**config.mk**
```make
export PLATFORM = asap7
export DESIGN_NAME = root_fanin_collector
export DESIGN_NICKNAME = d
export VERILOG_FILES = /design/src/rtl/root_fanin_collector.sv
export SDC_FILE = /design/constraint.sdc
export NUM_CORES = 1
export LEC_CHECK = 0
export CAP_MARGIN = 20
export CORE_AREA = 1 1 8.5 9.4
export CORNER = BC
export DETAILED_ROUTE_END_ITERATION = 7
export DIE_AREA = 0 0 9.5 10.4
export DONT_BUFFER_PORTS = 1
export PLACE_DENSITY = 0.81
export SYNTH_ARGS = -nofsm -noshare
export SYNTH_HDL_FRONTEND = slang
export SYNTH_SLANG_ARGS = --single-unit
```
**constraint.sdc**
```tcl
# times in ps, capacitances in fF
create_clock -name clk -period 366 [get_ports clk]
set_input_delay 54.9 -clock clk [delete_from_list [all_inputs] [get_ports clk]]
set_output_delay 54.9 -clock clk [all_outputs]
set_load 10 [all_outputs]
```
**src/rtl/root_fanin_collector.sv**
```systemverilog
// Five-input round-robin fan-in into a single-entry output register.
// Counts accepted beats in a saturating counter.
module root_fanin_collector #(
    parameter int DATA_W = 8,
    parameter int CNT_W  = 16
) (
    input  logic                clk,
    input  logic                rst,
    input  logic [4:0]          in_valid,
    input  logic [5*DATA_W-1:0] in_data,
    output logic [4:0]          in_ready,
    output logic                out_valid,
    output logic [DATA_W-1:0]   out_data,
    output logic [2:0]          out_src,
    input  logic                out_ready,
    output logic [CNT_W-1:0]    beat_count
);

    // Handshake: a beat moves on a rising edge exactly when valid && ready are both 1;
    // valid never waits on ready, and a held out_valid beat keeps out_data/out_src stable.

    logic [2:0]        ptr;
    logic              take;
    logic              any_valid;
    logic              grant;
    logic [2:0]        win;
    logic [3:0]        sum;
    logic [3:0]        idx;
    logic [DATA_W-1:0] win_data;

    assign take  = !out_valid || out_ready;
    assign grant = take && any_valid && !rst;

    // Search ptr, ptr+1, ... modulo 5; the first valid channel wins.
    always_comb begin
        any_valid = 1'b0;
        win       = 3'd0;
        sum       = 4'd0;
        idx       = 4'd0;
        for (int k = 0; k < 5; k++) begin
            sum = {1'b0, ptr} + 4'(k);
            idx = (sum >= 4'd5) ? (sum - 4'd5) : sum;
            if (!any_valid && in_valid[idx]) begin
                any_valid = 1'b1;
                win       = idx[2:0];
            end
        end
    end

    // Payload mux uses constant slices so in_data never steers the grant.
    always_comb begin
        win_data = '0;
        for (int i = 0; i < 5; i++) begin
            if (win == 3'(i)) begin
                win_data = in_data[i*DATA_W +: DATA_W];
            end
        end
    end

    assign in_ready = grant ? (5'b00001 << win) : 5'b00000;

    always_ff @(posedge clk) begin
        if (rst) begin
            out_valid  <= 1'b0;
            out_data   <= '0;
            out_src    <= 3'd0;
            ptr        <= 3'd0;
            beat_count <= '0;
        end else begin
            if (grant) begin
                out_valid <= 1'b1;
                out_data  <= win_data;
                out_src   <= win;
                ptr       <= (win == 3'd4) ? 3'd0 : (win + 3'd1);
                if (beat_count != {CNT_W{1'b1}}) begin
                    beat_count <= beat_count + 1'b1;
                end
            end else if (out_valid && out_ready) begin
                out_valid <= 1'b0;
            end
        end
    end

endmodule
```
==> results.md, run 1 <==
- DIE HEIGHT: 10.4 um
- M4 Use GR: approximately 3.4%
- Crit path time final: ~370 ps
- Port Buffers: 0
- Remaining global-route overflow: 0
- Crit share post-route: 102%
- Slew HR: 56.9%
- Design area: roughly 43 um^2
- Worst-path cell chain: BUFx6f, INVx4, AND2x4, AO221x1, OAI22x1, BUFx6f, AND4x1, AOI221x1, NAND3x1, AND3x1, BUFx6f
- Pin count of the biggest net entering global routing: 29
- Core area: approximately 60 um^2
- Crit Path Category: register to output pin
- Register area share after synthesis: between 20% and 30%
- Clock share of power: under 10%
- Routed Antenna Nets: 0
- WL/cell: around 2.1 um
- Worst reg2reg path depth: 13
- M2 Track Usage GR: 20.9%
- RSZ-0062 raised after global routing: yes
- Vias after detailed routing: roughly 3,100
- First-pass GRT wire length: 1320 um
- Area growth, synth to finish: 13.7%
- Post-DP HPWL: 614 um
- Crit path DAT: 318 ps
- CTS Buffer Depth: 2
- GRT M3 Usage: 21.3%
- GPL Wtd Cong: around 0.53
- Mapped Cells: ~310
- Final hold vios: 0
- Max Transition Viols Final: 0
- CTS Root Cell: BUFx2
- Syn Std Cell Area: 38.1 um^2
- Cell family contributing the most delay on the critical path: simple AND/OR/NAND/NOR gates
- Gr usage total: 10.3%
- P_sw: 0.000567 W
- Routed WL: 852 um
- Worst-margin pin slew: 138 ps
- Max-cap violation count: 0
- Power Density: 28,400 nW/um^2
- Combinational power share: 76.8%
- DRC viols: 0
- Sw Share: 46.0%
- Clock sink total: 31
- Initial DRC Count: 86
- WL M2: 270 um
- Cell leakage power: 29.4 nW
- Commonest non-fill, non-tap cells in the layout: INVx1, AND2x2, DFFHQNx1, BUFx3, AND3x1
- Hold_buf cts: 0
- Skew-Pair Late Insertion Delay: 37 ps
- Die footprint: 98.8 um^2
- Internal power: between 0.0006 and 0.0007 W
- Ant diodes: 0
- Rows: 30
- H-tree depth: 2
- CP endpoint kind: output pin
- Top FF cell, synth: DFFHQNx1
- Hold path cells: 1
- Clock Pin Slew Worst Setup and Hold Paths: 23 ps
- Vias in the first global route: 2,817
- Syn_area_per_cell: 0.121 um^2
- Maximum clock frequency: 2.68 GHz
- Unique cell type count in the Yosys netlist: 43
- Seq cells post-synth: 31
- Worst hold path class: input pin to register
- CTS tree: done
- Clk_skew: roughly 2.8 ps
- Layout Utilization: 71.7%
- M3 Wirelength: 425 um
- Drt first pass iters: 4
- Setup slack after layout: -6.54 ps
- Cts bufs inserted: 5
- Status: finished, violations left
- Ports: 81
- Synth Warn #: 1
- Failing checks: negative setup slack
- Share of cells above drive strength 1: ~48%
- CP max-delay cell: DFFHQNx1
- Cell Area, Placed: 39.4 um^2
- M4 WL: 105 um
- Starting Density: 63.1%
- Final nets: 384
- Die X: 9.50 um
- Critical path depth: 11
- Syn nets: 362
- Peak VDD IR: 7.42 mV
- CP bufs+invs: 4
- Max FO, Critical Path: 10
- Top cell by count, worst path: BUFx6f
- Startpoint Class: register
- Vias/cell: 7.89
- Busiest grt layer: M3
- Async SR Flop Fraction: 0%
- Slowest stage delay, CP: 44 ps
- Setup violators final: 5
- Worst EP required: 311 ps
- Reg power frac: 15.8%
-- worst paths after layout --
kind	end	start	slack (ps)
setup reg to reg	out_data[2]	ptr[0]	29
hold / removal	beat_count[12]	rst	9
hold reg to reg	beat_count[5]	beat_count[5]	50
setup / recovery	in_ready[3]	ptr[2]	-7
-- kinds of logic after synthesis --
group / synth area share (%)
simple gates: 32.1
compound gates: 31.6
buf+inv: 9.61
flops: 23.7
xor+xnor: 2.95
-- area by class of cell --
| cell class | count | area, um^2 |
|---|---|---|
| repair buffers | 37 | 3.83 |
| multi-input cells | 225 | 26.2 |
| clock buffers | 7 | 0.714 |
| well taps | 60 | 1.75 |
| flip-flops and latches | 31 | 9.05 |
| clock inverters | 1 | 0.0729 |
| fillers | 288 | 17.1 |
| inverters | 36 | 1.71 |
-- sequential cells by signal (all words and copies together), names as in the netlist --
register / cells
out_valid: 1
beat_count: 16
out_src: 3
ptr: 3
out_data: 8
-- worst reg2reg max path, stage delays in order (launching register included) --
cell and delay, ps:
DFFHQNx2 61, BUFx6f 21, BUFx6f 14, OR2x2 19
OA22x2 20, AO22x2 23, OR3x2 29, AO21x1 18
OR4x2 38, NOR3x2 14, BUFx3 15, BUFx3 17
AO222x2 23, OA31x2 19
-- routing by layer --
layer | vias up | share of wire, %
M1 | 1169 | -
M2 | 1641 | 32
M3 | 262 | 50
M4 | 59 | 12
M5 | 0 | 6.0
M6 | 0 | 0
M7 | - | 0
-- timing repair --
| action | 4_1_cts | 5_1_grt |
|---|---|---|
| setup buffers | 12 | 8 |
| endpoints found under the setup margin | 5 | 5 |
| gates cloned | 2 | 0 |
| pin swaps | 13 | 12 |
| gates resized for setup | 17 | 10 |
-- synthesized netlist by cell type, types with 2 or more instances --
cell,n,area [um^2]
AND2x2,40,3.50
AND3x1,20,1.75
AND4x1,9,0.919
AND5x1,2,0.233
AO21x1,18,1.57
AO221x1,2,0.292
AO222x2,8,1.40
AO22x2,2,0.292
AO32x1,2,0.233
AOI211x1,2,0.350
AOI21x1,3,0.350
AOI221x1,2,0.408
AOI22x1,2,0.292
BUFx2,12,0.875
BUFx3,4,0.350
BUFx4f,2,0.233
BUFx6f,4,0.583
DFFHQNx1,31,9.04
INVx1,33,1.44
INVx2,3,0.175
NAND2x1,8,0.700
NAND3x1,2,0.321
NOR2x1,12,1.05
OA211x2,9,1.05
OA21x2,17,1.74
OA22x2,2,0.292
OA31x2,8,1.75
OAI21x1,9,1.05
OAI22x1,4,0.583
OR2x2,6,0.525
OR3x1,10,0.875
OR4x1,7,0.714
OR5x1,3,0.350
XNOR2x2,7,1.12
-- through the flow --
| step | worst slack [ps] | setup TNS [ps] | std cells | hold WS [ps] | total power (W) |
|---|---|---|---|---|---|
| after global placement | 3.07 | 0 | 367 | 49.2 | 0.00102 |
| after floorplan | 6.30 | 0 | 314 | 47.6 | 0.000958 |
| after CTS | -4.87 | -11.5 | 389 | 7.80 | 0.00117 |
| final | -6.54 | -22.0 | 397 | 9.20 | 0.00123 |
| after detailed placement | -1.91 | -1.91 | 367 | 49.8 | 0.00103 |
| after global routing | -17.4 | -61.9 | 397 | 6.59 | 0.00126 |
-- power groups by stage --
stage          sequential [W]  clock [W]  combinational [W]
2_1_floorplan        0.000196          0           0.000762
3_3_place_gp         0.000197          0           0.000825
3_5_place_dp         0.000198          0           0.000831
4_1_cts              0.000192  0.0000922           0.000890
5_1_grt              0.000196  0.0000959           0.000969
6_report             0.000194  0.0000916           0.000945
(Power assumes the default switching activity.)
==> run 2: changes to the inputs <==
--- a/config.mk
+++ b/config.mk
@@ -12,6 +12,7 @@
 export DIE_AREA = 0 0 9.5 10.4
 export DONT_BUFFER_PORTS = 1
 export PLACE_DENSITY = 0.81
+export SKIP_LAST_GASP = 1
 export SYNTH_ARGS = -nofsm -noshare
 export SYNTH_HDL_FRONTEND = slang
 export SYNTH_SLANG_ARGS = --single-unit
==> results.md, run 2 (synthesis results as in run 1) <==
- Status: finished, violations left (unchanged)
- Failing checks: negative setup slack (unchanged)
- Total negative slack: -29.0 ps (was -22.0 ps)
- Area of the multi-input gates: 26.2 um^2 (unchanged)
- Rows: 30 (unchanged)
- Pre-CTS setup slack: -1.91 ps (unchanged)
- Clock Pin Slew Worst Setup and Hold Paths: 23 ps (about the same)
- DRC viols: 0 (unchanged)
- CTS Buffer Depth: 2 (unchanged)
- CTS tree: done (unchanged)
- Max-cap violation count: 0 (unchanged)
- RSZ-0062 raised after global routing: yes (unchanged)
- H-tree depth: 2 (unchanged)
- Core area: 60.4 um^2 (unchanged)
- Clk_skew: 2.82 ps (about the same)
- Ant diodes: 0 (unchanged)
- Worst hold path class: input pin to register (unchanged)
- Area growth, synth to finish: 13.6% (was 13.7%)
- Cell family contributing the most delay on the critical path: simple AND/OR/NAND/NOR gates (unchanged)
- Total power: 0.00123 W (about the same)
- DIE HEIGHT: 10.4 um (unchanged)
- WL M2: 271 um (was 270 um)
- Commonest non-fill, non-tap cells in the layout: INVx1, AND2x2, DFFHQNx1, BUFx3, AND3x1 (unchanged)
- Initial DRC Count: 72 (was 86)
- Finished Layout Cells: 397 (unchanged)
- WL/cell: 2.17 um (was 2.15 um)
- Slew HR: 56.9% (about the same)
- Clock sink total: 31 (unchanged)
- Die footprint: 98.8 um^2 (unchanged)
- Maximum clock frequency: 2.66 GHz (was 2.68 GHz)
- Startpoint Class: register (unchanged)
- Peak VDD IR: 7.43 mV (was 7.42 mV)
- Vias/cell: 7.91 (was 7.89)
- Final nets: 384 (unchanged)
- CP max-delay cell: DFFHQNx2 (was DFFHQNx1)
- Final hold vios: 0 (unchanged)
- M4 WL: 107 um (was 105 um)
- Max reg flops: 16 (unchanged)
- Power Density: 28,500 nW/um^2 (was 28,400 nW/um^2)
- Vias in the first global route: 2,817 (unchanged)
- Share of cells above drive strength 1: 48.1% (unchanged)
- Cell leakage power: 29.3 nW (was 29.4 nW)
- Pin count of the biggest net entering global routing: 29 (unchanged)
- M3 Wirelength: 433 um (was 425 um)
- Max FO, Critical Path: 5 (was 10)
- Crit share post-route: 103% (was 102%)
- Worst-margin pin slew: 138 ps (about the same)
- Cts bufs inserted: 5 (unchanged)
- Crit path time final: 375 ps (was 373 ps)
- Drt first pass iters: 4 (unchanged)
- Routed Antenna Nets: 0 (unchanged)
- Remaining global-route overflow: 0 (unchanged)
- Crit Path Category: register to output pin (unchanged)
- Largest regs: beat_count x16, out_data x8 (unchanged)
- Skew-Pair Late Insertion Delay: 37 ps (about the same)
- Slowest stage delay, CP: 61 ps (was 44 ps)
- First-pass GRT wire length: 1320 um (unchanged)
- Gr usage total: 10.3% (unchanged)
- CP bufs+invs: 2 (was 4)
- CTS Root Cell: BUFx2 (unchanged)
- Min Hold Slack: 9.27 ps (was 9.20 ps)
- Starting Density: 63.1% (unchanged)
- Fillers: 292 (was 288)
- Post-DP HPWL: 614 um (unchanged)
- Setup slack after layout: -9.34 ps (was -6.54 ps)
- Crit path DAT: 320 ps (was 318 ps)
- Routed WL: 863 um (was 852 um)
- Max Transition Viols Final: 0 (unchanged)
- Ports: 81 (unchanged)
- GPL Wtd Cong: 0.526 (unchanged)
- CP endpoint kind: output pin (unchanged)
- Cell Count Post-Placement: 367 (unchanged)
- Die X: 9.50 um (unchanged)
- Register Area: 9.05 um^2 (unchanged)
- Worst EP required: 311 ps (about the same)
- Reg with most FFs: beat_count (unchanged)
- Worst-path cell chain: BUFx6f, BUFx4f, OR2x2, OA22x2, AO22x2, OR3x2, AO21x1, OR4x2, NOR3x2, AND2x4 (was BUFx6f, INVx4, AND2x4, AO221x1, OAI22x1, BUFx6f, AND4x1, AOI221x1, NAND3x1, AND3x1, BUFx6f)
- Port Buffers: 0 (unchanged)
- Setup violators final: 5 (unchanged)
- Vias after detailed routing: 3,142 (was 3,131)
-- run 2: cell types whose count changed in the layout (fill, tap and decap cells not counted) --
cell    change
BUFx6f      -1
BUFx4f      +1
-- run 2: layer usage --
| layer | vias up | track usage [%] | share of wire, % |
|---|---|---|---|
| M1 | 1169 | - | - |
| M2 | 1667 | 20.9 | 31 |
| M3 | 248 | 21.3 | 50 |
| M4 | 58 | 3.44 | 12 |
| M5 | 0 | 4.36 | 5.9 |
| M6 | 0 | 0 | 0 |
| M7 | - | 0 | 0 |
-- run 2: report_power, final --
group / total, W / internal (W) / leakage (nW) / switching (W)
Sequential: 0.000194 / 0.000179 / 5.04 / 0.0000158
Combinational: 0.000945 / 0.000440 / 23.7 / 0.000505
Clock: 0.0000918 / 0.0000448 / 0.582 / 0.0000470
-- run 2: what timing repair did --
| item | 4_1_cts | 5_1_grt |
|---|---|---|
| hold buffers | 0 | 0 |
| cloned | 2 | 0 |
| pin swaps | 13 | 11 |
| setup endpoints to repair | 5 | 5 |
| resized for setup | 17 | 9 |
| setup buffers | 12 | 8 |
-- run 2: layout make-up --
class	count	share of cell area (%)
clock buffers	7	1.65
clock inverters	1	0.169
inverters	36	3.94
multi-input cells	225	60.5
flip-flops and latches	31	20.9
well taps	60	4.04
repair buffers	37	8.80
-- run 2: stage by stage --
step | instance area [um^2] | utilization [%]
finish | 43.3 | 71.7
detailed placement | 39.4 | 65.2
CTS | 42.0 | 69.7
global placement | 39.4 | 65.2
floorplan | 38.1 | -
global route | 43.3 | 71.7
-- run 2: path summary, 6_finish.rpt --
check / start / to / slack [ps] / cells after the start
hold / removal: rst / beat_count[12] / 9 / 1
setup / recovery: ptr[0] / in_ready[0] / -9 / 10
hold reg to reg: beat_count[5] / beat_count[5] / 50 / 2
setup reg to reg: ptr[0] / out_data[2] / 25 / 13
-- run 2: worst reg2reg max path: cells and delay by family (launching register included) --
kind,cells,stage delay (ps)
AO/OA/AOI/OAI,5,104
AND/OR/NAND/NOR,4,100
buffers and inverters,4,68
flip-flops,1,61
==> run 3: changes to the inputs <==
--- a/config.mk
+++ b/config.mk
@@ -6,12 +6,12 @@
 export NUM_CORES = 1
 export LEC_CHECK = 0
 export CAP_MARGIN = 20
-export CORE_AREA = 1 1 8.5 9.4
+export CORE_AREA = 1 1 9.5 10.5
 export CORNER = BC
 export DETAILED_ROUTE_END_ITERATION = 7
-export DIE_AREA = 0 0 9.5 10.4
+export DIE_AREA = 0 0 10.5 11.5
 export DONT_BUFFER_PORTS = 1
-export PLACE_DENSITY = 0.81
+export PLACE_DENSITY = 0.66
 export SKIP_LAST_GASP = 1
 export SYNTH_ARGS = -nofsm -noshare
 export SYNTH_HDL_FRONTEND = slang
==> results.md, run 3 (synthesis results as in run 1) <==
- Cell leakage power: 29.5 nW (was 29.3 nW)
- Startpoint Class: register (unchanged)
- Finished Layout Cells: 411 (was 397)
- CP max-delay cell: DFFHQNx2 (unchanged)
- Worst-path cell chain: BUFx3, AND2x4, AO21x1, OA211x2, OAI22x1, AND4x1, AOI221x1, NAND3x1, AND3x1, BUFx6f (was BUFx6f, BUFx4f, OR2x2, OA22x2, AO22x2, OR3x2, AO21x1, OR4x2, NOR3x2, AND2x4)
- CTS tree: done (unchanged)
- CTS Root Cell: BUFx2 (unchanged)
- CP endpoint kind: output pin (unchanged)
- Max reg flops: 16 (unchanged)
- Fillers: 396 (was 292)
- Cell Count Post-Placement: 374 (was 367)
- Crit path DAT: 319 ps (was 320 ps)
- Failing checks: negative setup slack (unchanged)
- Worst-margin pin slew: 139 ps (was 138 ps)
- Vias/cell: 7.38 (was 7.91)
- Setup slack after layout: -7.71 ps (was -9.34 ps)
- Final hold vios: 0 (unchanged)
- Layout Utilization: 56.4% (was 71.7%)
- Drt first pass iters: 3 (was 4)
- Crit Path Category: register to output pin (unchanged)
- Commonest non-fill, non-tap cells in the layout: AND2x2, BUFx3, INVx1, DFFHQNx1, AND3x1 (was INVx1, AND2x2, DFFHQNx1, BUFx3, AND3x1)
- Initial DRC Count: 122 (was 72)
- Share of cells above drive strength 1: 49.6% (was 48.1%)
- DIE HEIGHT: 11.5 um (was 10.4 um)
- Max Transition Viols Final: 0 (unchanged)
- Setup violators final: 4 (was 5)
- Pin count of the biggest net entering global routing: 29 (unchanged)
- Cts bufs inserted: 5 (unchanged)
- Gr usage total: 8.10% (was 10.3%)
- DRC viols: 0 (unchanged)
- Core area: 77.3 um^2 (was 60.4 um^2)
- CP bufs+invs: 2 (unchanged)
- GPL Wtd Cong: 0.532 (was 0.526)
- Die X: 10.5 um (was 9.50 um)
- Remaining global-route overflow: 0 (unchanged)
- Max FO, Critical Path: 7 (was 5)
- Worst EP required: 311 ps (about the same)
- Max-cap violation count: 0 (unchanged)
- Hold_buf cts: 0 (unchanged)
- Cell Area, Placed: 39.4 um^2 (about the same)
- Status: finished, violations left (unchanged)
- Routed Antenna Nets: 0 (unchanged)
- First-pass GRT wire length: 1300 um (was 1320 um)
- Crit share post-route: 102% (was 103%)
- CTS Buffer Depth: 2 (unchanged)
- Power Density: 27,800 nW/um^2 (was 28,500 nW/um^2)
- Largest regs: beat_count x16, out_data x8 (unchanged)
- Clk_skew: 3.71 ps (was 2.82 ps)
- RSZ-0062 raised after global routing: yes (unchanged)
- Die footprint: 121 um^2 (was 98.8 um^2)
- Slowest stage delay, CP: 58 ps (was 61 ps)
- Port Buffers: 0 (unchanged)
- Clock Pin Slew Worst Setup and Hold Paths: 24 ps (was 23 ps)
- Routed WL: 823 um (was 863 um)
- Worst hold path class: input pin to register (unchanged)
- H-tree depth: 2 (unchanged)
- WL/cell: 2.00 um (was 2.17 um)
- Vias in the first global route: 2,802 (was 2,817)
- Ant diodes: 0 (unchanged)
- Cell family contributing the most delay on the critical path: simple AND/OR/NAND/NOR gates (unchanged)
- Crit path time final: 374 ps (was 375 ps)
- Vias after detailed routing: 3,035 (was 3,142)
- Peak VDD IR: 6.31 mV (was 7.43 mV)
- Clock sink total: 31 (unchanged)
- Ports: 81 (unchanged)
- Post-DP HPWL: 619 um (was 614 um)
- Reg with most FFs: beat_count (unchanged)
- Design area: 43.6 um^2 (was 43.3 um^2)
- Starting Density: 49.2% (was 63.1%)
- Maximum clock frequency: 2.68 GHz (was 2.66 GHz)
- Slew HR: 56.5% (was 56.9%)
- Rows: 34 (was 30)
- Area growth, synth to finish: 14.6% (was 13.6%)
- Skew-Pair Late Insertion Delay: 38 ps (was 37 ps)
- Final nets: 390 (was 384)
-- run 3: where the power goes --
group	internal, W	leakage, nW	switching (W)
registers	0.000179	5.13	0.0000197
logic	0.000433	23.7	0.000487
clock network	0.0000448	0.582	0.0000477
-- run 3: final cells by class --
cell class                 instances  area, um^2  area share [%]
timing repair buffer              43        4.16            9.53
clock buffer                       7       0.714            1.64
inverter                          36        1.69            3.88
tap                               68        1.98            4.55
sequential                        31        9.08            20.8
multi-input combinational        225        25.9            59.4
clock inverter                     1      0.0729           0.167
-- run 3: what timing repair did --
action,CTS,global route
cloned,1,0
resized for setup,16,5
endpoints found under the setup margin,5,5
pin swaps,14,7
setup buffers,16,12
-- run 3: path summary, 6_finish.rpt --
kind | slack [ps] | to | startpoint | cells past startpoint
worst max-delay path | -8 | in_ready[3] | ptr[2] | 10
worst min-delay path | 10 | beat_count[12] | rst | 1
worst max register to register | 33 | beat_count[14] | ptr[0] | 12
worst min register to register | 50 | beat_count[10] | beat_count[10] | 2
-- run 3: through the flow --
step | worst slack, ps | TNS, ps | hold slack (ps) | total power (W)
5_1_grt | -15.9 | -58.8 | 7.02 | 0.00125
2_1_floorplan | 6.30 | 0 | 47.6 | 0.000958
3_5_place_dp | -7.56 | -7.56 | 49.7 | 0.00101
3_3_place_gp | -4.71 | -4.71 | 49.5 | 0.00101
4_1_cts | -6.22 | -18.4 | 8.25 | 0.00118
6_report | -7.71 | -25.7 | 9.58 | 0.00121
-- run 3: per-layer routing --
metal	share of wire, %	routed length [um]	global-route usage, %	up-vias
M7	0	0	0	-
M6	0	0	0	0
M2	36	293	17.7	1583
M4	10	82	1.91	54
M3	48	397	16.5	217
M1	-	-	-	1181
M5	6.1	50	3.28	0
